`config.mk`:
```
export PLATFORM = asap7
export DESIGN_NAME = hazard_forward_unit
export DESIGN_NICKNAME = d
export VERILOG_FILES = /design/src/rtl/hazard_pkg.sv /design/src/rtl/fwd_select_lane.sv /design/src/rtl/hazard_forward_unit.sv
export SDC_FILE = /design/constraint.sdc
export NUM_CORES = 1
export LEC_CHECK = 0
export ABC_AREA = 1
export BUFFER_PORTS_ARGS = -buffer_cell BUFx2_ASAP7_75t_R
export CELL_PAD_IN_SITES_DETAIL_PLACEMENT = 0
export CELL_PAD_IN_SITES_GLOBAL_PLACEMENT = 1
export CORE_MARGIN = 1
export CORE_UTILIZATION = 34
export CORNER = TC
export DETAILED_ROUTE_END_ITERATION = 12
export PLACE_DENSITY = 0.88
export SLEW_MARGIN = 20
export SYNTH_ARGS = -nofsm -noshare
export SYNTH_HDL_FRONTEND = slang
export SYNTH_SLANG_ARGS = --single-unit
export TNS_END_PERCENT = 1
```
`constraint.sdc`:
```
# times in ps, capacitances in fF
create_clock -name CLK -period 310 [get_ports CLK]
set_input_delay 15.5 -clock CLK [delete_from_list [all_inputs] [get_ports CLK]]
set_output_delay 15.5 -clock CLK [all_outputs]
set_load 2 [all_outputs]
```
`src/rtl/hazard_pkg.sv`:
```
// Shared types and helpers for the OTTER hazard / forwarding unit.
//   hz_state_t   : load-use FSM states
//   FWD_REGFILE  : forward-select code meaning "use register file value"
//   fwd_sel_w(n) : width of a forward select covering n forward stages
package hazard_pkg;

  typedef enum logic {
    IDLE     = 1'b0,
    LU_STALL = 1'b1
  } hz_state_t;

  localparam int unsigned FWD_REGFILE = 0;

  function automatic int unsigned fwd_sel_w(input int unsigned n);
    return $clog2(n + 1);
  endfunction

endpackage

```
`src/rtl/fwd_select_lane.sv`:
```
// One ALU operand lane: matches a source register against every forward stage
// and returns the select of the youngest (lowest index) stage that writes it.
//   i_src_addr     : EX-stage source register address
//   i_src_used     : EX-stage instruction actually reads this source
//   i_fwd_rd_addr  : packed destinations, slice k = stage k
//   i_fwd_regwrite : write-enable per stage
//   o_sel          : 0 = register file, k+1 = stage k
module fwd_select_lane
  import hazard_pkg::*;
#(
  parameter int unsigned REG_AW         = 5,
  parameter int unsigned NUM_FWD_STAGES = 2,
  parameter int unsigned SELW           = fwd_sel_w(NUM_FWD_STAGES)
) (
  input  logic [REG_AW-1:0]                i_src_addr,
  input  logic                             i_src_used,
  input  logic [NUM_FWD_STAGES*REG_AW-1:0] i_fwd_rd_addr,
  input  logic [NUM_FWD_STAGES-1:0]        i_fwd_regwrite,
  output logic [SELW-1:0]                  o_sel
);

  // Walk from oldest to youngest so the youngest hit is the last write; x0 never forwards.
  always_comb begin
    o_sel = SELW'(FWD_REGFILE);
    if (i_src_used && (i_src_addr != '0)) begin
      for (int k = NUM_FWD_STAGES - 1; k >= 0; k--) begin
        if (i_fwd_regwrite[k] && (i_fwd_rd_addr[k*REG_AW +: REG_AW] == i_src_addr)) begin
          o_sel = SELW'(k + 1);
        end
      end
    end
  end

endmodule

```
`src/rtl/hazard_forward_unit.sv`:
```
// Pipeline hazard unit for the OTTER pipeline: address-match forwarding,
// load-use stall/bubble generation and taken-branch flushes.
// Optional performance counters are built when HAZARD_PERF_CNT_EN is defined;
// otherwise perf_stall_cnt / perf_flush_cnt are tied to 0.
//   CLK, RST_N                 : clock, synchronous active-low reset
//   id_rs{1,2}_addr/_used      : decode-stage sources
//   ex_rd_addr, ex_regwrite,
//   ex_memread, ex_branch_taken: execute-stage instruction info
//   fwd_rd_addr, fwd_regwrite  : downstream stage destinations (slice k = stage k)
//   fwd_sel_a/b                : ALU srcA/srcB select (0 = regfile, k+1 = stage k)
//   stall_pc, stall_id,
//   bubble_ex                  : load-use stall controls
//   flush_id, flush_ex         : taken-branch flush controls
//   perf_stall_cnt/flush_cnt   : stall-cycle / flush-event counters
module hazard_forward_unit
  import hazard_pkg::*;
#(
  parameter  int unsigned REG_AW         = 5,
  parameter  int unsigned NUM_FWD_STAGES = 2,
  parameter  int unsigned LOAD_LAT       = 1,
  localparam int unsigned SELW           = fwd_sel_w(NUM_FWD_STAGES)
) (
  input  logic                             CLK,
  input  logic                             RST_N,
  input  logic [REG_AW-1:0]                id_rs1_addr,
  input  logic [REG_AW-1:0]                id_rs2_addr,
  input  logic                             id_rs1_used,
  input  logic                             id_rs2_used,
  input  logic [REG_AW-1:0]                ex_rd_addr,
  input  logic                             ex_regwrite,
  input  logic                             ex_memread,
  input  logic                             ex_branch_taken,
  input  logic [NUM_FWD_STAGES*REG_AW-1:0] fwd_rd_addr,
  input  logic [NUM_FWD_STAGES-1:0]        fwd_regwrite,
  output logic [SELW-1:0]                  fwd_sel_a,
  output logic [SELW-1:0]                  fwd_sel_b,
  output logic                             stall_pc,
  output logic                             stall_id,
  output logic                             bubble_ex,
  output logic                             flush_id,
  output logic                             flush_ex,
  output logic [31:0]                      perf_stall_cnt,
  output logic [31:0]                      perf_flush_cnt
);

  localparam int unsigned LU_CNT_W = 2;

  hz_state_t             r_state, w_next_state;
  logic [LU_CNT_W-1:0]   r_lu_cnt, w_next_lu_cnt;
  logic [REG_AW-1:0]     r_ex_rs1, r_ex_rs2;
  logic                  r_ex_rs1_used, r_ex_rs2_used;
  logic                  w_hazard, w_stall, w_flush;
  logic [SELW-1:0]       w_sel_a, w_sel_b;

  // Load in EX whose destination is read by the instruction in decode.
  assign w_hazard = ex_memread && ex_regwrite && (ex_rd_addr != '0) &&
                    ((id_rs1_used && (id_rs1_addr == ex_rd_addr)) ||
                     (id_rs2_used && (id_rs2_addr == ex_rd_addr)));

  // Next-state and stall/flush decode; a taken branch beats any stall.
  always_comb begin
    w_next_state  = r_state;
    w_next_lu_cnt = r_lu_cnt;
    w_stall       = 1'b0;
    w_flush       = 1'b0;
    if (ex_branch_taken) begin
      w_flush       = 1'b1;
      w_next_state  = IDLE;
      w_next_lu_cnt = '0;
    end else begin
      case (r_state)
        IDLE: begin
          if (w_hazard) begin
            w_stall = 1'b1;
            if (LOAD_LAT > 1) begin
              w_next_lu_cnt = LU_CNT_W'(LOAD_LAT - 1);
              w_next_state  = LU_STALL;
            end
          end
        end
        LU_STALL: begin
          w_stall = 1'b1;
          if (r_lu_cnt <= LU_CNT_W'(1)) begin
            w_next_lu_cnt = '0;
            w_next_state  = IDLE;
          end else begin
            w_next_lu_cnt = r_lu_cnt - LU_CNT_W'(1);
          end
        end
        default: begin
          w_next_state  = IDLE;
          w_next_lu_cnt = '0;
        end
      endcase
    end
  end

  // FSM state and EX-stage source copies; bubbles and flushes load a NOP.
  always_ff @(posedge CLK) begin
    if (!RST_N) begin
      r_state       <= IDLE;
      r_lu_cnt      <= '0;
      r_ex_rs1      <= '0;
      r_ex_rs2      <= '0;
      r_ex_rs1_used <= 1'b0;
      r_ex_rs2_used <= 1'b0;
    end else begin
      r_state  <= w_next_state;
      r_lu_cnt <= w_next_lu_cnt;
      if (w_stall || ex_branch_taken) begin
        r_ex_rs1      <= '0;
        r_ex_rs2      <= '0;
        r_ex_rs1_used <= 1'b0;
        r_ex_rs2_used <= 1'b0;
      end else begin
        r_ex_rs1      <= id_rs1_addr;
        r_ex_rs2      <= id_rs2_addr;
        r_ex_rs1_used <= id_rs1_used;
        r_ex_rs2_used <= id_rs2_used;
      end
    end
  end

  fwd_select_lane #(
    .REG_AW         (REG_AW),
    .NUM_FWD_STAGES (NUM_FWD_STAGES),
    .SELW           (SELW)
  ) u_lane_a (
    .i_src_addr     (r_ex_rs1),
    .i_src_used     (r_ex_rs1_used),
    .i_fwd_rd_addr  (fwd_rd_addr),
    .i_fwd_regwrite (fwd_regwrite),
    .o_sel          (w_sel_a)
  );

  fwd_select_lane #(
    .REG_AW         (REG_AW),
    .NUM_FWD_STAGES (NUM_FWD_STAGES),
    .SELW           (SELW)
  ) u_lane_b (
    .i_src_addr     (r_ex_rs2),
    .i_src_used     (r_ex_rs2_used),
    .i_fwd_rd_addr  (fwd_rd_addr),
    .i_fwd_regwrite (fwd_regwrite),
    .o_sel          (w_sel_b)
  );

  // Everything is forced quiet while reset is held.
  assign fwd_sel_a = RST_N ? w_sel_a : '0;
  assign fwd_sel_b = RST_N ? w_sel_b : '0;
  assign stall_pc  = RST_N && w_stall;
  assign stall_id  = RST_N && w_stall;
  assign bubble_ex = RST_N && w_stall;
  assign flush_id  = RST_N && w_flush;
  assign flush_ex  = RST_N && w_flush;

`ifdef HAZARD_PERF_CNT_EN
  logic [31:0] r_perf_stall_cnt, r_perf_flush_cnt;

  // Free-running wrap-around event counters.
  always_ff @(posedge CLK) begin
    if (!RST_N) begin
      r_perf_stall_cnt <= '0;
      r_perf_flush_cnt <= '0;
    end else begin
      r_perf_stall_cnt <= r_perf_stall_cnt + 32'(stall_pc);
      r_perf_flush_cnt <= r_perf_flush_cnt + 32'(flush_ex);
    end
  end

  assign perf_stall_cnt = RST_N ? r_perf_stall_cnt : '0;
  assign perf_flush_cnt = RST_N ? r_perf_flush_cnt : '0;
`else
  assign perf_stall_cnt = '0;
  assign perf_flush_cnt = '0;
`endif

endmodule

```
* Word level (Yosys, flattened, before mapping) *
Index checks and enable logic that the tools add are counted.

cells by class
  order comparisons = 1
  $add $sub $neg = 1
  bitwise gates (word level) = 2
  reductions and logical operators = 21
  mux-type cells = 14
  equal/unequal tests = 6

operators with widths
  operator             number
  $eq 5x5->1           6
  $mux 2               9
  $reduce_bool 5->1    3
  $logic_and 1x1->1    13
  $mux 1               4
  $reduce_or 2->1      2
  $reduce_or 3->1      1
  $le 2x1->1 const B   1
  $logic_or 1x1->1     2
  $not 1->1            2
  $pmux 1 s2           1
  $sub 2x1->2 const B  1

storage, ports and cells
  word-level logic and storage cells = 51
  flip-flop bits (word level) = 15
  output and inout bits = 73

* Depth between registers and ports, before layout *
Gate-level depths: netlist (run 1).

  depth in word-level cells = 9
  depth in mapped cells = 7
  mapped depth without buffers = 6

* Hierarchy *
Synthesis (run 1) repeated with hierarchy kept, for this count alone.

second synthesis, totals
  cell total of the unflattened synthesis = 213
  area total of the unflattened synthesis = 23.634 um2

by module, submodules not included
  module               area an instance (um2)  cells an instance  instances
  hazard_forward_unit  16.840                  159                1
  fwd_select_lane      3.397                   27                 2

* Worst setup path before layout (run 1) *
No wires, ideal clock.

  path type = reg2out
  from = register r_ex_rs2[0]
  to = output fwd_sel_b[1]
  data arrival time = 176.6 ps
  data required time = 294.5 ps
  path buffers = 0
  slack = 118.0 ps
  stages on the path, launching flop included = 5
  cell sequence = DFFHQNx1 XNOR2x2 OR3x1 OR3x1 AND3x1

between the ends
  cells in the longest elaborated chain, start to end = 6
  elaborated cells between the ends (all ways) = 10
  those cells by class = eq/ne (2); mux (4); reduce/logical (4)

RTL lines
  element                 line                        RTL
  from (decl)             hazard_forward_unit.sv:50   logic [REG_AW-1:0] r_ex_rs1, r_ex_rs2;
  from (signal assigned)  hazard_forward_unit.sv:117  r_ex_rs2 <= id_rs2_addr;
  $eq 5x5->1              fwd_select_lane.sv:27       if (i_fwd_regwrite[k] && (i_fwd_rd_addr[k*REG_AW +: REG_AW] == i_src_addr)) begin
  $logic_and 1x1->1       fwd_select_lane.sv:27
  $mux 2 (2 in series)    fwd_select_lane.sv:27
  $mux 2 (*)              fwd_select_lane.sv:25       if (i_src_used && (i_src_addr != '0)) begin
  $mux 2 (*)              hazard_forward_unit.sv:150  assign fwd_sel_b = RST_N ? w_sel_b : '0;
  to (decl)               hazard_forward_unit.sv:36   output logic [SELW-1:0] fwd_sel_b,

Mark *: on every way between the ends. The rest lies on a longest branch, timed or not.

* Final worst setup path (run 1) *
Same ends and word-level chain as after synthesis.

==> impl_metrics.toml, run 1 <==
[critical_path]
endpoint_kind = "primary output"
path_max_fanout = 3
crit_type = "flip-flop to primary output"
crit_required_ps = 295
start_kind = "flip-flop"
crit_arrival_ps = 247
r2r_cells = 2

[sta]
fmax_mhz = 3800
fin_ws_ps = 47.2
final.min_clock_period_ps = 263
finalSetupTns_ps = 0
max-slew-margin-rel_pct = 61.8
finalSetupViolations = 0
tightestPinTransition_ps = 122
hold_viol = 0
slew_viol_final = 0
rsz0062_at_grt = "no"
fin_worst_skew_ps = 3.48
min_period_over_period_pct = 84.8

[synthesis]
synth-seq-cells = 15
yosysMostFrequentCell = "BUFx2"
synth_comb_area_leader = "buffers and inverters"
syn_avg_cell_area_sq_um = 0.114
synth_compound_area_share_pct = 6.26
ys_types = 25
yosys.area.top_type = "BUFx2"
synth-seq-area-share_pct = 20.6
synth_ff_type = "DFFHQNx1"
synth-adder-area-share_pct = 0
syn_area_sq_um = 21.2
synth-simple-area-share_pct = 23.3
synth-xor-area-share_pct = 21.2
synth_top_cell_area_share_pct = 23.0
synth_cells = 186
ys.warnings.count = 1
synth.area.top_cells = "BUFx2, DFFHQNx1, XNOR2x2"
yosys-top-cells-count = "BUFx2, INVx1, XNOR2x2"
synth-async-reset-ratio_pct = 0

[routing]
first_pass_iters = 3
drt-wirelength-per-cell_microns = 1.25
drt_iter0_drc = 15
remaining_drc_errors = 0
vias_per_cell = 4.46
finalWirelength_microns = 368
num_vias = 1317
drtAntennaViolNets = 0

[cells_and_area]
fin_util_pct = 41.9
stdcell_area_sq_um = 24.8
filler_cell_count = 323
fin_nets = 274
syn_to_final_growth_pct = 17.0
n_antenna_cell = 0
drive_gt1_share_pct = 44.8

[clocking]
max-clock-path-buffers = 2
clkLatencyLatePin_ps = 43
cts_max_level = 1
cts_root_buf = "BUFx2"
postCtsSetupRepairBufs = 0
cts_resized = 0
clock-sinks = 15
cts_tree = "built"
cts_made_buffers = 3
clkTransAtPathRegs_ps = 26
holdBufCountCts = 12

[worst_hold_path]
hold_class = "primary input to flip-flop"
min_path_cells = 4

[power]
p_leak_nw = 16.7
power.density_nw_per_um2 = 6330
ir_worst_vdd_mv = 1.48
power_mw = 0.157

[die]
start_util_pct = 35.8
die_height_microns = 9.90
die_w_microns = 9.90
std_cell_rows = 28
core_area_sq_um = 59.2
io_pins = 107
die_area_sq_um = 97.9

[global_routing]
grt_pass1_wl_microns = 570
grt_max_degree = 13
grt_pass1_vias = 1371
grt_use_total_pct = 4.52
grt_overflow = 0

[placement]
dp_hpwl_microns = 341
placed_area_sq_um = 23.5
post-place-ws_ps = 90.1
portBuffers = 42
place.gp.congestion = 0.529

[status]
run_status = "completed"

[flow_run]
maxCapViolCount = 0
## layout by cell type, fill, tap and decap left out, types with 2 or more instances in the layout
master,n
NAND2x1,6
NOR2x1,6
XNOR2x2,20
XOR2x2,8
AND2x2,3
NOR2x2,10
INVx1,20
OA21x2,3
OA211x2,2
AOI21x1,2
TIELOx1,64
OR3x1,5
AND3x1,2
DFFHQNx1,15
NOR3x1,3
AND4x1,4
AOI211x1,2
BUFx2,57
## layout make-up
class | instances | area [sq um] | share of cell area (%)
well taps | 56 | 1.63 | 6.58
tie cells | 64 | 2.80 | 11.3
multi-input cells | 82 | 10.8 | 43.4
clock buffers | 4 | 0.423 | 1.70
repair buffers | 54 | 3.94 | 15.9
flip-flops and latches | 15 | 4.37 | 17.6
inverters | 20 | 0.875 | 3.53
## final timing paths
path	start	to	slack, ps
worst max-delay path	r_ex_rs2[0]	fwd_sel_b[1]	47
worst max register to register	r_state	r_ex_rs1_used	127
worst min register to register	r_lu_cnt[1]	r_state	64
worst min-delay path	id_rs2_addr[4]	r_ex_rs2[4]	10
## power by group
group	internal, mW	switching (mW)	total, mW	leakage [nW]
Clock	0.0234	0.0174	0.0408	0.512
Combinational	0.0262	0.0292	0.0554	12.8
Sequential	0.0587	0.00203	0.0607	3.34
## layer usage
metal  routed length [microns]  global-route usage [%]
M2                         131                    8.85
M3                         147                    7.71
M4                          48                    2.52
M5                          40                    3.45
M6                           0                       0
M7                           0                       0
## logic make-up (layout without fill, tap and decap cells)
logic type,count (synthesis),in the layout
other,1,64
AND/OR/NAND/NOR,43,43
XOR/XNOR,28,28
buffers and inverters,88,78
flip-flops,15,15
AO/OA/AOI/OAI,11,11
## registers in the layout, indices dropped and copies added (netlist names)
signal,flops
r_ex_rs1,5
r_ex_rs1_used,1
r_ex_rs2,5
r_ex_rs2_used,1
r_lu_cnt,2
r_state,1
## worst max-delay path, cell delays in order, from the launching register on
cell	delay, ps
DFFHQNx1	65
XNOR2x2	40
OR3x1	28
OR3x1	32
AND3x1	18
BUFx2	21
## metrics by stage
stage / hold slack, ps / instances
2_1_floorplan: 20.7 / 249
3_3_place_gp: 42.7 / 279
3_5_place_dp: 42.8 / 279
4_1_cts: 9.28 / 295
5_1_grt: 9.34 / 295
6_report: 10.2 / 295
Power figures use the tool's default switching activity.
==> run 2, diff against run 1 <==
--- a/config.mk
+++ b/config.mk
@@ -10,10 +10,10 @@
 export CELL_PAD_IN_SITES_DETAIL_PLACEMENT = 0
 export CELL_PAD_IN_SITES_GLOBAL_PLACEMENT = 1
 export CORE_MARGIN = 1
-export CORE_UTILIZATION = 34
+export CORE_UTILIZATION = 28
 export CORNER = TC
 export DETAILED_ROUTE_END_ITERATION = 12
-export PLACE_DENSITY = 0.88
+export PLACE_DENSITY = 0.77
 export SLEW_MARGIN = 20
 export SYNTH_ARGS = -nofsm -noshare
 export SYNTH_HDL_FRONTEND = slang
==> constraint.sdc (replaced) <==
# times in ps, capacitances in fF
create_clock -name CLK -period 230 [get_ports CLK]
set_input_delay 11.5 -clock CLK [delete_from_list [all_inputs] [get_ports CLK]]
set_output_delay 11.5 -clock CLK [all_outputs]
set_load 2 [all_outputs]
==> impl_metrics.toml, run 2 (same netlist as run 1, synthesis figures left out) <==
[global_routing]
grt_overflow = 0
grt_pass1_wl_microns = 573
grt_use_total_pct = 3.94
use_m4_pct = 2.42
grtUsagem2_pct = 7.84
m3_usage_pct = 5.89
grt_max_degree = 13
grt_pass1_vias = 1376
top_usage_layer = "M2"

[power]
pwr-share-comb_pct = 35.6
power_mw = 0.213
seqPwrFrac_pct = 38.3
ir_worst_vdd_mv = 2.14
internal-power_mw = 0.147
p_sw_mw = 0.0666
p_leak_nw = 17.5
power.density_nw_per_um2 = 8420
switching_share_pct = 31.2
clock_power_share_pct = 26.1

[routing]
drt-wirelength-per-cell_microns = 1.26
remaining_drc_errors = 0
drt_iter0_drc = 11
wl_m4_microns = 58
num_vias = 1294
first_pass_iters = 2
finalWirelength_microns = 383
vias_per_cell = 4.26
drt-m2-wl_microns = 134
m3_length_microns = 135
drtAntennaViolNets = 0

[clocking]
clkTransAtPathRegs_ps = 27
cts_max_level = 1
cts_root_buf = "BUFx2"
cts_tree = "built"
clkLatencyLatePin_ps = 43
clock-sinks = 15
max-clock-path-buffers = 2
cts_made_buffers = 3

[sta]
fin_worst_skew_ps = 3.12
max-slew-margin-rel_pct = 81.5
rsz0062_at_grt = "yes"
tightestPinTransition_ps = 59.2
final.min_clock_period_ps = 257
hold_viol = 0
slew_viol_final = 0
finalSetupViolations = 4
fmax_mhz = 3890
min_period_over_period_pct = 112
fin_ws_ps = -27.0

[critical_path]
start_kind = "flip-flop"
path_max_fanout = 3
ff2ff_setup_slack_ps = 72
crit_type = "flip-flop to primary output"
endpoint_kind = "primary output"
crit_required_ps = 219
crit_arrival_ps = 246

[placement]
dp_cells = 287
dp_hpwl_microns = 360
place.gp.congestion = 0.538
post-place-ws_ps = 18.6
placed_area_sq_um = 23.9
portBuffers = 42

[die]
core_area_sq_um = 72.3
start_util_pct = 29.3
std_cell_rows = 31
die_height_microns = 10.7
die_area_sq_um = 115
die_w_microns = 10.7
io_pins = 107

[cells_and_area]
n_antenna_cell = 0
syn_to_final_growth_pct = 19.5
seqCellArea_sq_um = 4.37
drive_gt1_share_pct = 45.5
reg_top3 = "r_ex_rs1 (5), r_ex_rs2 (5), r_lu_cnt (2)"
stdcell_area_sq_um = 25.3
final_common_cell = "TIELOx1"
filler_cell_count = 382
fin_nets = 277
multiInputGateArea_sq_um = 10.8
finalNonFillerCells = 304
final_cell_mix = "TIELOx1, BUFx2, XNOR2x2, INVx1, DFFHQNx1"

[status]
violations = "negative setup slack"
run_status = "finished, violations left"

[worst_hold_path]
hold_class = "primary input to flip-flop"

[flow_run]
maxCapViolCount = 0
==> run 2: cell count changes in the layout (fill, tap and decap cells not counted) <==
cell    before  now
BUFx2       57   54
BUFx3        0    5
BUFx6f       0    1
==> run 2: stage by stage <==
| stage | utilization (%) | TNS (ps) | hold WS [ps] |
|---|---|---|---|
| after floorplan | - | 0 | 16.7 |
| after global placement | 33.1 | 0 | 39.1 |
| after detailed placement | 33.1 | 0 | 39.0 |
| after CTS | 35.0 | -95.5 | 4.77 |
| after global routing | 35.0 | -123 | 4.87 |
| final | 35.0 | -83.9 | 6.36 |
==> run 2: layout make-up <==
cell class | count | share of cell area (%)
Inverter | 20 | 3.45
Multi-Input combinational cell | 82 | 42.5
Timing Repair Buffer | 57 | 17.0
Tap cell | 62 | 7.13
Tie cell | 64 | 11.0
Sequential cell | 15 | 17.3
Clock buffer | 4 | 1.67
==> run 2: critical path: stages, from the launching register on <==
cell      delay [ps]
DFFHQNx1          66
XNOR2x2           41
OR3x1             26
OR3x1             32
AND3x1            18
BUFx3             19
==> run 2: routing by layer <==
layer	up-vias	part of all wire (%)
M1	552	-
M2	572	35
M3	114	35
M4	56	15
M5	0	14
M6	0	0
M7	-	0
==> run 2: path summary, 6_finish.rpt <==
kind	startpoint	cells after the start	end
min	id_rs2_addr[4]	4	r_ex_rs2[4]
max reg2reg	r_state	3	r_ex_rs2[4]
max	r_ex_rs2[0]	5	fwd_sel_b[1]
min reg2reg	r_lu_cnt[1]	2	r_state
==> run 2: power by group through the flow <==
stage	sequential [mW]	clock [mW]	combinational (mW)
finish	0.0817	0.0557	0.0761
global route	0.0818	0.0594	0.0798
CTS	0.0817	0.0562	0.0757
detailed placement	0.0850	0	0.0718
global placement	0.0850	0	0.0717
floorplan	0.0846	0	0.0740
==> run 2: repair_timing <==
item	CTS	global route
resized for setup	3	0
hold buffers	12	0
pin swaps	6	5
endpoints found under the hold margin	12	0
setup endpoints to repair	4	4
setup buffers	1	0
cloned	0	0
==> run 3, diff against run 2 <==
==> constraint.sdc (replaced) <==
# times in ps, capacitances in fF
create_clock -name CLK -period 230 [get_ports CLK]
set_input_delay 46 -clock CLK [delete_from_list [all_inputs] [get_ports CLK]]
set_output_delay 46 -clock CLK [all_outputs]
set_load 2 [all_outputs]
==> impl_metrics.toml, run 3 (same netlist as run 1, synthesis figures left out) <==
[routing]
drt-wirelength-per-cell_microns = 1.19
num_vias = 1287
wl_m4_microns = 65
drt_iter0_drc = 8
drtAntennaViolNets = 0
vias_per_cell = 4.23
finalWirelength_microns = 361
remaining_drc_errors = 0
drt-m2-wl_microns = 128
m3_length_microns = 111
first_pass_iters = 2

[cells_and_area]
syn_to_final_growth_pct = 21.0
final_cell_mix = "TIELOx1, BUFx2, BUFx3"
drive_gt1_share_pct = 45.5
fin_util_pct = 35.5
finalNonFillerCells = 304
stdcell_area_sq_um = 25.6
final_common_cell = "TIELOx1"
n_antenna_cell = 0
reg_top3 = "r_ex_rs1 (5), r_ex_rs2 (5), r_lu_cnt (2)"
fin_nets = 277

[sta]
hold_viol = 0
rsz0062_at_grt = "yes"
fin_worst_skew_ps = 2.08
max-slew-margin-rel_pct = 81.0
finalSetupTns_ps = -333
finalSetupViolations = 7
hold_ws_ps = 26.4
fmax_mhz = 3430
tightestPinTransition_ps = 60.9
min_period_over_period_pct = 127
fin_ws_ps = -61.5
slew_viol_final = 0
final.min_clock_period_ps = 291

[critical_path]
crit_type = "flip-flop to primary output"
r2r_start = "r_state"
r2r_cells = 3
crit_required_ps = 184
ff2ff_setup_slack_ps = 71
start_kind = "flip-flop"
path_max_fanout = 3
crit_arrival_ps = 245
endpoint_kind = "primary output"
r2r_end = "r_lu_cnt[0]"

[power]
internal-power_mw = 0.148
power_mw = 0.214
ir_worst_vdd_mv = 1.92
switching_share_pct = 30.7
power.density_nw_per_um2 = 8340
p_sw_mw = 0.0656
pwr-share-comb_pct = 36.3
p_leak_nw = 18.4
clock_power_share_pct = 25.6
seqPwrFrac_pct = 38.1

[clocking]
max-clock-path-buffers = 2
clkTransAtPathRegs_ps = 27
cts_max_level = 1
cts_root_buf = "BUFx2"
cts_tree = "built"
clkLatencyLatePin_ps = 42
postCtsSetupRepairBufs = 0
clock-sinks = 15
cts_made_buffers = 3

[flow_run]
maxCapViolCount = 0

[worst_hold_path]
holdPathEnd = "r_ex_rs2[1]"
hold_class = "primary input to flip-flop"
hp-start = "id_rs2_addr[1]"
min_path_cells = 3

[placement]
dp_cells = 300
place.gp.congestion = 0.523
placed_area_sq_um = 25.0
dp_hpwl_microns = 349
post-place-ws_ps = -40.7
portBuffers = 42

[global_routing]
grt_pass1_vias = 1302
grt_pass1_wl_microns = 542
grt_overflow = 0
grt_max_degree = 13
grt_use_total_pct = 3.69

[status]
run_status = "finished, violations left"
violations = "negative setup slack"

[die]
die_area_sq_um = 115
die_height_microns = 10.7
std_cell_rows = 31
start_util_pct = 29.3
die_w_microns = 10.7
core_area_sq_um = 72.3
io_pins = 107
==> run 3: cell count changes in the layout (fill, tap and decap cells not counted) <==
cell	change
BUFx3	+16
BUFx6f	+1
BUFx2	-17
==> run 3: cell type report <==
type	count	area [sq um]
multi-input combinational	82	10.8
inverter	20	0.875
fill	397	46.7
timing repair buffer	57	4.61
sequential	15	4.37
tie	64	2.80
tap	62	1.81
clock buffer	4	0.423
==> run 3: power groups by stage <==
| stage | Combinational, mW | Clock (mW) | Sequential, mW |
|---|---|---|---|
| 2_1_floorplan | 0.0740 | 0 | 0.0846 |
| 3_3_place_gp | 0.0767 | 0 | 0.0848 |
| 3_5_place_dp | 0.0768 | 0 | 0.0848 |
| 4_1_cts | 0.0771 | 0.0558 | 0.0816 |
| 5_1_grt | 0.0814 | 0.0583 | 0.0818 |
| 6_report | 0.0776 | 0.0548 | 0.0815 |
==> run 3: critical path, stage by stage, from the launching register on <==
cell	delay [ps]
DFFHQNx1	67
XNOR2x2	41
OR3x1	26
OR3x1	32
AND3x1	19
BUFx3	19
==> run 3: timing repair <==
action,CTS,global route
endpoints found under the setup margin,7,7
pin swaps,9,6
hold buffers,0,0
endpoints found under the hold margin,0,0
gates resized for setup,7,2
==> run 3: how the worst max path moves through the flow <==
stage                               from            to  slack, ps  depth (start not counted)
after floorplan           id_rs1_addr[4]      stall_id        -19                          6
after global placement     ex_rd_addr[1]      stall_id        -39                          7
after detailed placement   ex_rd_addr[1]      stall_id        -41                          7
after CTS                    r_ex_rs2[0]  fwd_sel_b[1]        -65                          5
after global routing         r_ex_rs2[0]  fwd_sel_b[1]        -70                          5
final                        r_ex_rs2[0]  fwd_sel_b[1]        -61                          5
==> run 3: layer usage <==
layer,GRT usage (%),vias to the layer above,part of all wire (%)
M6,0,0,0
M3,4.81,125,31
M2,7.78,552,35
M4,2.45,58,18
M1,-,552,-
M5,3.75,0,16
M7,0,-,0
